--- src/rtl/mux_scan_seq.sv ---
// mux_scan_seq: walks a mux tree's select range, waits out its pipeline latency,
// samples each channel and streams the samples as LSB-first packed bytes.
module mux_scan_seq #(
    parameter int SEL_WIDTH   = 8,
    parameter int MUX_LATENCY = 8
) (
    input  logic                 clk,
    input  logic                 rst_n,
    input  logic                 start,
    input  logic [SEL_WIDTH-1:0] start_idx,
    input  logic [SEL_WIDTH:0]   num_ch,
    output logic                 busy,
    output logic                 done,
    output logic [SEL_WIDTH-1:0] mux_sel,
    input  logic                 mux_out,
    output logic [7:0]           byte_data,
    output logic                 byte_valid,
    input  logic                 byte_ready
);
    localparam int CW = (MUX_LATENCY < 2) ? 1 : $clog2(MUX_LATENCY + 1);
    localparam logic [CW-1:0] LAT = CW'(MUX_LATENCY);
    localparam logic [SEL_WIDTH:0] NCH = (SEL_WIDTH + 1)'(1 << SEL_WIDTH);

    typedef enum logic [2:0] {IDLE, SETTLE, SAMPLE, HOLD, FLUSH, DONE} state_t;

    state_t               state_q, state_d;
    logic [SEL_WIDTH-1:0] sel_q, sel_d;
    logic [SEL_WIDTH:0]   rem_q, rem_d;
    logic [CW-1:0]        cnt_q, cnt_d;
    logic [2:0]           bit_q, bit_d;
    logic [7:0]           sh_q, sh_d, data_q, data_d;
    logic                 bv_q, bv_d;

    always_comb begin
        state_d = state_q;
        sel_d   = sel_q;
        rem_d   = rem_q;
        cnt_d   = cnt_q;
        bit_d   = bit_q;
        sh_d    = sh_q;
        data_d  = data_q;
        bv_d    = bv_q && !byte_ready;
        case (state_q)
            IDLE: begin
                if (start && num_ch == '0) begin
                    state_d = DONE;
                end else if (start) begin
                    sel_d   = start_idx;
                    rem_d   = (num_ch > NCH) ? NCH : num_ch;
                    cnt_d   = LAT;
                    state_d = SETTLE;
                end
            end
            SETTLE: begin
                // a zero-latency tree still spends one cycle here
                cnt_d   = cnt_q - CW'(1);
                state_d = (cnt_q <= CW'(1)) ? SAMPLE : SETTLE;
            end
            SAMPLE: begin
                sh_d  = sh_q | (8'(mux_out) << bit_q);
                bit_d = bit_q + 3'd1;
                rem_d = rem_q - (SEL_WIDTH + 1)'(1);
                if (bit_q == 3'd7 || rem_q == (SEL_WIDTH + 1)'(1)) begin
                    state_d = HOLD;
                end else begin
                    sel_d   = sel_q + SEL_WIDTH'(1);
                    cnt_d   = LAT;
                    state_d = SETTLE;
                end
            end
            HOLD: begin
                if (!bv_q || byte_ready) begin
                    data_d = sh_q;
                    bv_d   = 1'b1;
                    sh_d   = '0;
                    bit_d  = '0;
                    if (rem_q != '0) begin
                        sel_d   = sel_q + SEL_WIDTH'(1);
                        cnt_d   = LAT;
                        state_d = SETTLE;
                    end else begin
                        state_d = FLUSH;
                    end
                end
            end
            FLUSH: state_d = (!bv_q || byte_ready) ? DONE : FLUSH;
            DONE:  state_d = IDLE;
            default: state_d = IDLE;
        endcase
    end

    always_ff @(posedge clk or negedge rst_n) begin
        if (!rst_n) begin
            state_q <= IDLE;
            sel_q   <= '0;
            rem_q   <= '0;
            cnt_q   <= '0;
            bit_q   <= '0;
            sh_q    <= '0;
            data_q  <= '0;
            bv_q    <= 1'b0;
        end else begin
            state_q <= state_d;
            sel_q   <= sel_d;
            rem_q   <= rem_d;
            cnt_q   <= cnt_d;
            bit_q   <= bit_d;
            sh_q    <= sh_d;
            data_q  <= data_d;
            bv_q    <= bv_d;
        end
    end

    assign busy       = (state_q != IDLE) && (state_q != DONE);
    assign done       = (state_q == DONE);
    assign mux_sel    = sel_q;
    assign byte_data  = data_q;
    assign byte_valid = bv_q;
endmodule

--- config.mk ---
export PLATFORM = asap7
export DESIGN_NAME = mux_scan_seq
export DESIGN_NICKNAME = d
export VERILOG_FILES = /design/src/rtl/mux_scan_seq.sv
export SDC_FILE = /design/constraint.sdc
export NUM_CORES = 1
export LEC_CHECK = 0
export ABC_CLOCK_PERIOD_IN_PS = 880
export BUFFER_PORTS_ARGS = -buffer_cell BUFx3_ASAP7_75t_R
export CAP_MARGIN = 10
export CORE_ASPECT_RATIO = 0.5
export CORE_MARGIN = 2.5
export CORE_UTILIZATION = 25
export CORNER = TC
export CTS_BUF_LIST = BUFx2_ASAP7_75t_R
export CTS_CLUSTER_SIZE = 24
export DETAILED_ROUTE_END_ITERATION = 10
export GPL_TIMING_DRIVEN = 0
export HOLD_SLACK_MARGIN = 5.0
export MAX_ROUTING_LAYER = M5
export PLACE_DENSITY = 0.4
export SYNTH_ARGS = -nofsm -noshare
export SYNTH_HDL_FRONTEND = slang
export SYNTH_SLANG_ARGS = --single-unit
--- constraint.sdc ---
# times in ps, capacitances in fF
create_clock -name clk -period 880 [get_ports clk]
set_clock_uncertainty 15 [all_clocks]
set_input_delay 88 -clock clk [delete_from_list [all_inputs] [get_ports clk]]
set_output_delay 88 -clock clk [all_outputs]
set_load 1 [all_outputs]
-- After elaboration in Yosys (flattened, before gate mapping)
Cells that the tools add are included.
- register bits: 44
- output and inout port bits: 19
- word-level logic and storage cells: 81
- add/subtract/negate cells: 4
- order comparisons: 2
- equality and inequality tests: 14
- shifts and indexed selects: 1
- multiplexer cells: 30
- bitwise operators: 1
- reduce and logical (&&, ||, !) cells: 21
- operators by type and width (operator ; number):
    $mux W8 ; 6
    $mux W9 ; 3
    $pmux W8 S3 ; 1
    $mux W4 ; 5
    $pmux W9 S2 ; 1
    $pmux W4 S4 ; 1
    $pmux W8 S2 ; 1
    $mux W3 ; 5
    $pmux W3 S5 ; 1
    $reduce_and A6 Y1 ; 2
    $ne A2 B2 Y1 const B ; 5
    $eq A3 B3 Y1 const B ; 3
    $eq A9 B1 Y1 const B ; 1
    $gt A9 B9 Y1 const B ; 1
    $logic_not A9 Y1 ; 1
    $reduce_bool A9 Y1 ; 1
    $sub A9 B1 Y9 const B ; 1
    $add A8 B1 Y8 const B ; 1
    $or A8 B8 Y8 ; 1
    $shl A1 B3 Y8 ; 1
    $eq A3 B2 Y1 const B ; 2
    $ne A3 B3 Y1 const B ; 2
    $pmux W3 S2 ; 1
    $reduce_and A2 Y1 ; 3
    14 further kinds ; 23

-- Logic depth before layout (Yosys ltp)
Gate-level depths: netlist of the first run.
- depth after elaboration: 5
- depth in mapped cells: 8
- depth with buffers taken out: 6

-- Least setup slack after synthesis of the first run
Ideal clock, no wire load.
- path type: input-to-reg
- start: input num_ch[0]
- end: register rem_q[0]
- library setup time: 19.7 ps
- arrival time: 300.5 ps
- setup slack: 544.8 ps
- cell stages on the path: 6
- path buffers: 0
- cell sequence: OR4x1 OR5x1 OA211x2 OA211x2 INVx1 OA211x2
- longest elaborated chain between the ends: 5
- elaborated cells between the ends (all ways): 9
- those cells by class: 1 x order compare; 1 x eq/ne; 4 x mux; 3 x reduce/logical
- ends and longest elaborated chain (what ; line ; RTL):
    start, declared ; 11 ; input logic [SEL_WIDTH:0] num_ch,
    $gt A9 B9 Y1 ; 49 ; rem_d = (num_ch > NCH) ? NCH : num_ch;
    $mux W9 ; 49 ;
    $mux W9 ; 47 ; end else if (start) begin
    $mux W9 ; 45 ; if (start && num_ch == '0) begin
    $pmux W9 S2 ; 43 ; case (state_q)
    end signal, assigned ; 105 ; rem_q <= rem_d;
    end, declared ; 28 ; logic [SEL_WIDTH:0] rem_q, rem_d;
Parallel ways exist; a longest one is shown, timed or not. The select of a mux whose other input is x is not followed.
A chain may end at the register's enable or synchronous reset.

-- Final worst setup path of the first run
- start: register state_q[1]
- end: output busy
- longest elaborated chain between the ends: 2
- elaborated cells between the ends (all ways): 3
- those cells by class: 1 x eq/ne; 2 x reduce/logical
- ends and longest elaborated chain (what ; line ; RTL):
    start, declared ; 26 ; state_t state_q, state_d;
    start signal, assigned ; 103 ; state_q <= state_d;
    $ne A3 B3 Y1 / $reduce_bool A3 Y1 (equally long branches) ; 114 ; assign busy = (state_q != IDLE) && (state_q != DONE);
    $logic_and A1 B1 Y1 * ; 114 ;
    end, declared ; 12 ; output logic busy,
Mark *: on every way between the ends. The rest lies on a longest branch, timed or not.

==> impl_metrics.ini, run 1 <==
[power]
power.density_nw_per_um2 = 7390
vdd_ir_drop_max_uv = 1000
power_frac_seq = 0.339
p_sw_mw = 0.146
switching_share = 0.427
comb_power_share = 0.573
pwr-share-clk = 0.088
p_int_mw = 0.196
p_leak_nw = 31.9

[clock_tree]
clkSlewWorstSetupHoldPaths_ps = 46
numCtsBuffers = 5
clk_path_buf_depth = 2
htree_levels = 2
cts_setup_buffers = 0
ctsResizeCount = 0
clk_latency_ps = 60
cts_num_sinks = 44
cts_tree = done
hold_buffers = 0
cts_root_buf = BUFx2

[timing]
setup_tns_ps = 0
grt_setup_unrepaired = false
hold_slack_ps = 24.6
fin_crit_sh = 0.425
max_freq_ghz = 2.68
drv_slew = 0
slew_headroom = 0.559
worst_pin_slew_ps = 141
finalSetupViolCount = 0
finalHoldViolCount = 0
min_period_ps = 374

[setup_path]
reg2reg_depth = 7
critical_path.startpoint = state_q[1]
cp.arrival_ps = 271
required_ps = 777
cp_max_fo = 10
cp-endpoint = busy
critPathLaunchType = register
cp-end-kind = output pin
reg2reg_to = mux_sel[3]
rrSetupSlack_ps = 545
worstSetupPathType = register to output pin
reg2reg_from = rem_q[4]

[floorplanning]
initial_core_util = 0.263
die_w_um = 22.6
core-area_um2 = 146
io_pins = 41
die_y_um = 13.8
rows = 31
die_area_um2 = 311

[drt]
ant_nets = 0
first_iter_violations = 78
wire_per_inst_um = 2.20
dr_total_vias = 3004
drc = 0
dr.pass1.iters = 4
via_per_inst = 6.84
wirelength_um = 966

[global_routing]
grt-ovfl-total = 0
grtUsageTotal = 0.0494
grt_pass1_vias = 2705
grt_pass1_wl_mm = 1.51
grt_max_degree = 45

[layout]
area_growth_pct = 20.3
diodes = 0
fin_nets = 398
drive_gt1_frac = 0.297

[synthesis]
ys_seq_area_frac = 0.433
ys_types = 29
yosys_warnings = 1
synth_cells = 286
ys_ff_latch = 44
netlist_area_um2 = 38.5
synth_area_per_cell_um2 = 0.135

[place]
numPortBuffers = 40
gp_congestion = 0.595
dpl.hpwl_um = 747

[status]
status = finished clean

[worst_hold_path]
min_path_type = primary input to register

[run]
cap_viol_max_count = 0
==> worst max-delay path, stage by stage, from the launching register on <==
cell and delay, ps:
DFFASRHQNx1 68, BUFx6f 27, INVx1 27, BUFx2 43, AO21x1 25, BUFx3 18
==> worst min-delay path by stage <==
| stage | startpoint | to | cells past startpoint |
|---|---|---|---|
| detailed placement | sh_q[5] | sh_q[5] | 1 |
| global route | num_ch[6] | rem_q[6] | 3 |
| finish | num_ch[6] | rem_q[6] | 3 |
| global placement | sh_q[5] | sh_q[5] | 1 |
| CTS | num_ch[6] | rem_q[6] | 3 |
| floorplan | rem_q[6] | rem_q[6] | 1 |
==> registers in the layout, summed over array words and instances (netlist names) <==
signal      flops
bit_q           3
byte_data       8
byte_valid      1
cnt_q           4
mux_sel         8
rem_q           9
sh_q            8
state_q         3
==> synth_stat cells <==
| cell type | count | share of area |
|---|---|---|
| AND4x2 | 1 | 0.0030 |
| DFFASRHQNx1 | 44 | 0.43 |
| OAI21x1 | 5 | 0.015 |
| AND3x1 | 11 | 0.025 |
| AO22x1 | 2 | 0.0068 |
| AOI22x1 | 5 | 0.019 |
| TIEHIx1 | 1 | 0.0011 |
| BUFx6f | 1 | 0.0038 |
| AND2x2 | 8 | 0.018 |
| NAND2x1 | 19 | 0.043 |
| OA22x2 | 1 | 0.0038 |
| OAI22x1 | 4 | 0.015 |
| OA21x2 | 27 | 0.072 |
| AO32x1 | 5 | 0.015 |
| AOI21x1 | 14 | 0.042 |
| BUFx3 | 2 | 0.0045 |
| OR3x1 | 6 | 0.014 |
| AND5x1 | 2 | 0.0061 |
| AND4x1 | 11 | 0.029 |
| INVx1 | 40 | 0.045 |
| NAND3x1 | 1 | 0.0042 |
| AO21x1 | 29 | 0.066 |
| OR2x2 | 5 | 0.011 |
| NOR2x1 | 10 | 0.023 |
| OR5x1 | 2 | 0.0061 |
| OA33x2 | 1 | 0.0038 |
| OR4x1 | 11 | 0.029 |
| BUFx2 | 11 | 0.021 |
| OA211x2 | 7 | 0.021 |
==> power groups by stage <==
stage,clock network [mW],logic (mW),registers (mW)
3_5_place_dp,0,0.199,0.118
3_3_place_gp,0,0.197,0.118
2_1_floorplan,0,0.156,0.115
5_1_grt,0.0334,0.209,0.118
6_report,0.0302,0.196,0.116
4_1_cts,0.0315,0.199,0.116
==> routing by layer <==
metal	vias up	wire (um)	global-route usage
M5	0	48	0.0148
M4	38	56	0.0132
M1	1146	-	-
M2	1710	462	0.0951
M7	-	0	-
M3	110	398	0.0635
M6	0	0	-
==> area by class of cell <==
class                           instances  area, um2
Clock buffer                            5      0.365
Sequential cell                        44       16.7
Buffer                                 14       1.12
Multi-Input combinational cell        187       18.9
Timing Repair Buffer                   40       3.50
Fill cell                             717        100
Clock inverter                          3      0.277
Tap cell                               62       1.81
Inverter                               40       1.75
Tie cell                               44       1.92
==> cell families (layout without fill, tap and decap cells) <==
kind of cell           after synthesis  count (layout)  share of synthesized area
AOI/OAI and AO/OA                  100             100                      0.280
DFF                                 44              44                      0.433
buffers and inverters               54             102                     0.0746
and+or+nand+nor                     87              87                      0.212
other                                1              44                    0.00114
==> cells in the final DEF (no fill, tap or decap) <==
| cell | Yosys | routed |
|---|---|---|
| OR5x1 | 2 | 2 |
| OA211x2 | 7 | 7 |
| TIEHIx1 | 1 | 44 |
| OAI22x1 | 4 | 4 |
| INVx6 | 0 | 1 |
| OR4x1 | 11 | 11 |
| AOI21x1 | 14 | 14 |
| NOR2x1 | 10 | 10 |
| AND4x1 | 11 | 11 |
| BUFx3 | 2 | 42 |
| INVx1 | 40 | 40 |
| NAND3x1 | 1 | 1 |
| OA22x2 | 1 | 1 |
| AND5x1 | 2 | 2 |
| OA21x2 | 27 | 27 |
| OR3x1 | 6 | 6 |
| BUFx2 | 11 | 16 |
| OA33x2 | 1 | 1 |
| AO22x1 | 2 | 2 |
| AOI22x1 | 5 | 5 |
| AO21x1 | 29 | 29 |
| OAI21x1 | 5 | 5 |
| INVx4 | 0 | 1 |
| BUFx6f | 1 | 1 |
| AO32x1 | 5 | 5 |
| AND4x2 | 1 | 1 |
| AND2x2 | 8 | 8 |
| OR2x2 | 5 | 5 |
| DFFASRHQNx1 | 44 | 44 |
| NAND2x1 | 19 | 19 |
| INVx3 | 0 | 1 |
| AND3x1 | 11 | 11 |
==> through the flow <==
stage	cells	utilization	instance area, um2	setup WS (ps)	total power, mW
after floorplan	329	-	40.4	545	0.271
after global placement	431	0.312	45.7	511	0.315
after detailed placement	431	0.312	45.7	512	0.317
after CTS	439	0.317	46.3	501	0.347
after global routing	439	0.317	46.3	488	0.361
final	439	0.317	46.3	506	0.342
(Power assumes the default switching activity.)
==> run 2, diff against run 1 <==
--- a/config.mk
+++ b/config.mk
@@ -5,7 +5,7 @@
 export SDC_FILE = /design/constraint.sdc
 export NUM_CORES = 1
 export LEC_CHECK = 0
-export ABC_CLOCK_PERIOD_IN_PS = 880
+export ABC_CLOCK_PERIOD_IN_PS = 390
 export BUFFER_PORTS_ARGS = -buffer_cell BUFx3_ASAP7_75t_R
 export CAP_MARGIN = 10
 export CORE_ASPECT_RATIO = 0.5
==> constraint.sdc (replaced) <==
# times in ps, capacitances in fF
create_clock -name clk -period 390 [get_ports clk]
set_clock_uncertainty 15 [all_clocks]
set_input_delay 39 -clock clk [delete_from_list [all_inputs] [get_ports clk]]
set_output_delay 39 -clock clk [all_outputs]
set_load 1 [all_outputs]
==> run 2 against run 1 <==
  * Clock-buffer cell count unchanged
  * Sequential share of layout area down 1.5 points
  * Design area up 4.2%
  * Via count up 2.6%
  * Combinational power up 130%
  * Die area unchanged
  * Sequential power up 130%
==> impl_metrics.ini, run 2 (synthesis gave the netlist of run 1 again) <==
[timing]
drv_slew = 0
max_freq_ghz = 2.98
slew_headroom = 0.363
finalSetupViolCount = 0
fin_crit_sh = 0.860
finalHoldViolCount = 0
grt_setup_unrepaired = false
min_period_ps = 335
setup_tns_ps = 0
worst_pin_slew_ps = 204

[clock_tree]
clk_path_buf_depth = 2
numCtsBuffers = 5
cts_setup_buffers = 0
clkSlewWorstSetupHoldPaths_ps = 48
clk_latency_ps = 60
cts_tree = done
htree_levels = 2
cts_root_buf = BUFx2
cts_num_sinks = 44
ctsResizeCount = 0
hold_buffers = 26

[status]
status = finished clean

[power]
power.density_nw_per_um2 = 16100
p_int_mw = 0.447
power_frac_seq = 0.336
comb_power_share = 0.576
p_sw_mw = 0.333
p_leak_nw = 33.8
pwr-share-clk = 0.087
switching_share = 0.427
vdd_ir_drop_max_uv = 2260

[floorplanning]
die_y_um = 13.8
initial_core_util = 0.263
io_pins = 41
rows = 31
core-area_um2 = 146
die_area_um2 = 311
die_w_um = 22.6

[layout]
fin_util = 0.330
fin_nets = 425
area_growth_pct = 25.4
largest-register = rem_q
final_cell_mix = DFFASRHQNx1, TIEHIx1, BUFx2
drive_gt1_frac = 0.344
largest_register_ffs = 9
diodes = 0

[place]
numPortBuffers = 40
gp_congestion = 0.595
dpl.hpwl_um = 747

[drt]
drc = 0
m2_length_um = 466
first_iter_violations = 84
dr_wl_m3_um = 413
wirelength_um = 986
via_per_inst = 6.61
wire_per_inst_um = 2.12
dr.pass1.iters = 4
ant_nets = 0
dr_total_vias = 3081
wl_m4_um = 59

[setup_path]
required_ps = 418
worstSetupPathType = register to register
critPathLaunchType = register
cp.arrival_ps = 363
cp_max_fo = 10
cp-end-kind = register

[global_routing]
grtUsageTotal = 0.0504
grt-ovfl-total = 0
grt_max_degree = 45
grt_pass1_wl_mm = 1.55
grt_pass1_vias = 2855

[run]
cap_viol_max_count = 0

[worst_hold_path]
min_path_type = primary input to register
## run 2: changes by cell type in the layout (fill, tap and decap cells not counted), sizes merged
| cell | previous run | this run |
|---|---|---|
| BUF | 59 | 86 |
## run 2: power by group through the flow
stage / clock (mW) / combinational (mW) / sequential, mW
after global placement: 0 / 0.444 / 0.267
after detailed placement: 0 / 0.448 / 0.267
final: 0.0682 / 0.449 / 0.262
after global routing: 0.0754 / 0.478 / 0.267
after CTS: 0.0711 / 0.454 / 0.262
after floorplan: 0 / 0.351 / 0.260
## run 2: worst max-delay path, stage by stage, from the launching register on
cell,delay [ps]
DFFASRHQNx1,85
AND4x1,55
AND5x1,51
OR2x2,23
OR4x1,16
BUFx3,26
OR2x2,23
AO22x1,22
## run 2: metrics by stage
| stage | cell area, um2 | total power [mW] | instances | hold WS [ps] | setup WS (ps) |
|---|---|---|---|---|---|
| 6_report | 48.3 | 0.779 | 466 | 10.2 | 54.7 |
| 5_1_grt | 48.3 | 0.820 | 466 | 5.97 | 42.4 |
| 4_1_cts | 48.2 | 0.787 | 465 | 7.46 | 54.2 |
| 3_5_place_dp | 45.7 | 0.715 | 431 | 45.9 | 62.6 |
| 3_3_place_gp | 45.7 | 0.711 | 431 | 45.3 | 64.5 |
| 2_1_floorplan | 40.4 | 0.611 | 329 | 2.84 | 82.6 |
## run 2: final cells by class
| type | count | area (um2) |
|---|---|---|
| plain buffers | 14 | 1.12 |
| clock buffers | 5 | 0.365 |
| clock inverters | 3 | 0.277 |
| fillers | 731 | 98.1 |
| inverters | 40 | 1.75 |
| multi-input cells | 187 | 18.9 |
| flip-flops and latches | 44 | 16.7 |
| well taps | 62 | 1.81 |
| tie cells | 44 | 1.92 |
| repair buffers | 67 | 5.47 |
## run 2: metal layers
layer,part of all wire,track usage,vias up
M1,-,-,1200
M2,0.47,0.0958,1742
M3,0.42,0.0668,107
M4,0.060,0.0129,32
M5,0.047,0.0141,0
M6,0,-,0
M7,0,-,-
## run 2: path summary, 6_finish.rpt
| kind | startpoint | endpoint | slack [ps] | cells after the start |
|---|---|---|---|---|
| max in group asynchronous | rst_n | state_q[1] | 290 | 3 |
| min in group asynchronous | rst_n | mux_sel[5] | 28 | 3 |
| setup reg to reg | rem_q[4] | mux_sel[3] | 55 | 7 |
| hold reg to reg | rem_q[6] | rem_q[6] | 43 | 1 |
| setup / recovery | rem_q[4] | mux_sel[3] | 55 | 7 |
| hold / removal | mux_out | sh_q[7] | 10 | 5 |
==> run 3, diff against run 2 <==
--- a/config.mk
+++ b/config.mk
@@ -7,7 +7,6 @@
 export LEC_CHECK = 0
 export ABC_CLOCK_PERIOD_IN_PS = 390
 export BUFFER_PORTS_ARGS = -buffer_cell BUFx3_ASAP7_75t_R
-export CAP_MARGIN = 10
 export CORE_ASPECT_RATIO = 0.5
 export CORE_MARGIN = 2.5
 export CORE_UTILIZATION = 25
@@ -18,7 +17,6 @@
 export GPL_TIMING_DRIVEN = 0
 export HOLD_SLACK_MARGIN = 5.0
 export MAX_ROUTING_LAYER = M5
-export PLACE_DENSITY = 0.4
 export SYNTH_ARGS = -nofsm -noshare
 export SYNTH_HDL_FRONTEND = slang
 export SYNTH_SLANG_ARGS = --single-unit
==> run 3 against run 2 <==
  * Critical path depth stayed put
  * Fmax is 0.11% lower
  * Highest routed layer unchanged
  * Routed wire length fell by 9.7%
==> impl_metrics.ini, run 3 (synthesis gave the netlist of run 1 again) <==
[drt]
wire_per_inst_um = 1.91
drc = 0
wl_m4_um = 48
ant_nets = 0
wirelength_um = 890
dr.pass1.iters = 4
m2_length_um = 360
first_iter_violations = 66
dr_total_vias = 3108
dr_wl_m3_um = 424
via_per_inst = 6.68

[clock_tree]
cts_tree = done
cts_num_sinks = 44
ctsResizeCount = 0
numCtsBuffers = 5
clk_latency_ps = 59
clkSlewWorstSetupHoldPaths_ps = 44
htree_levels = 2
cts_root_buf = BUFx2
clk_path_buf_depth = 2

[global_routing]
grt_pass1_wl_mm = 1.43
grt_max_degree = 45
grt_pass1_vias = 2845
grt-ovfl-total = 0
grtUsageTotal = 0.0455

[setup_path]
reg2reg_from = state_q[0]
rrSetupSlack_ps = 54
cp-end-kind = register
critPathMostFrequentCell = BUFx2
reg2reg_to = byte_data[7]
worstSetupPathType = register to register
slowest_delay_ps = 78
crit_cells = 7
timing.critical_path.buf_inv = 4
critical-path-top-delay-family = buffers and inverters
cp.arrival_ps = 365
path_cells = BUFx2 -> INVx1 -> OA211x2 -> BUFx2 -> BUFx2 -> NAND2x1 -> OA21x2
cp_max_fo = 10
cp-endpoint = byte_data[7]
reg2reg_depth = 7
critical_path.startpoint = state_q[0]
required_ps = 419
critPathLaunchType = register
slowest_stage = DFFASRHQNx1

[place]
dpl.hpwl_um = 665
numPortBuffers = 40
gp_congestion = 0.583
postPlaceCellArea_um2 = 45.7

[layout]
final_cell_mix = DFFASRHQNx1, TIEHIx1, BUFx2, BUFx3, INVx1
area_growth_pct = 25.1
largest-register = rem_q
final_area_um2 = 48.2
n_fill_cell = 731
drive_gt1_frac = 0.342
largest_register_ffs = 9
register_area_um2 = 16.7
fin_nets = 424
diodes = 0
multiInputGateArea_um2 = 18.9

[power]
vdd_ir_drop_max_uv = 2530
power_mw = 0.771
power.density_nw_per_um2 = 16000
p_leak_nw = 33.6

[run]
cap_viol_max_count = 0

[timing]
slew_headroom = 0.374
finalHoldViolCount = 0
grt_setup_unrepaired = false
finalSetupViolCount = 0
drv_slew = 0
setup_tns_ps = 0
fin_crit_sh = 0.861
worst_pin_slew_ps = 200
min_period_ps = 336
hold_slack_ps = 9.04
max_freq_ghz = 2.98

[floorplanning]
initial_core_util = 0.263
die_w_um = 22.6
io_pins = 41
rows = 31
die_y_um = 13.8
core-area_um2 = 146
die_area_um2 = 311

[status]
status = finished clean

[worst_hold_path]
min_path_type = primary input to register
run 3: cell count changes in the layout (fill, tap and decap cells not counted):
cell / previous run / this run
BUFx2: 43 / 42
INVx2: 0 / 1
INVx3: 1 / 0
INVx4: 1 / 2
INVx6: 1 / 0
run 3: cell type report:
cell class,instances,area share
flip-flops and latches,44,0.346
inverters,40,0.0363
clock buffers,5,0.00756
well taps,62,0.0375
plain buffers,14,0.0233
repair buffers,66,0.112
multi-input cells,187,0.393
clock inverters,3,0.00484
tie cells,44,0.0399
run 3: worst min path at each step:
stage               from       end  slack (ps)  depth (start not counted)
2_1_floorplan      rst_n  bit_q[0]           3                          0
3_3_place_gp     sh_q[4]   sh_q[4]          45                          1
3_5_place_dp     sh_q[7]   sh_q[7]          46                          1
4_1_cts        num_ch[4]  rem_q[4]           5                          5
5_1_grt        num_ch[4]  rem_q[4]           6                          5
6_report       num_ch[4]  rem_q[4]           9                          5
run 3: routing by layer:
layer,track usage,up-vias,share of wire
M1,-,1198,-
M2,0.0795,1722,0.40
M3,0.0654,141,0.48
M4,0.00735,47,0.054
M5,0.0185,0,0.063
M6,-,0,0
M7,-,-,0
run 3: repair_timing:
item | in CTS | in global routing
setup buffers | 0 | 0
hold buffers | 26 | 0
hold endpoints to repair | 68 | 0
run 3: metrics by stage:
| stage | std cells | worst slack, ps | utilization |
|---|---|---|---|
| after floorplan | 329 | 82.6 | - |
| after global placement | 431 | 66.9 | 0.312 |
| after detailed placement | 431 | 64.8 | 0.312 |
| after CTS | 465 | 55.3 | 0.329 |
| after global routing | 465 | 46.2 | 0.329 |
| final | 465 | 54.3 | 0.329 |
run 3: report_power, final:
part,switching [mW],internal (mW)
Sequential,0.0559,0.207
Combinational,0.222,0.222
Clock,0.0476,0.0163
run 3: worst min-delay path, stage by stage:
cell and delay (ps):
BUFx3 15, INVx1 7, OA21x2 20, AO21x1 15, AOI22x1 9
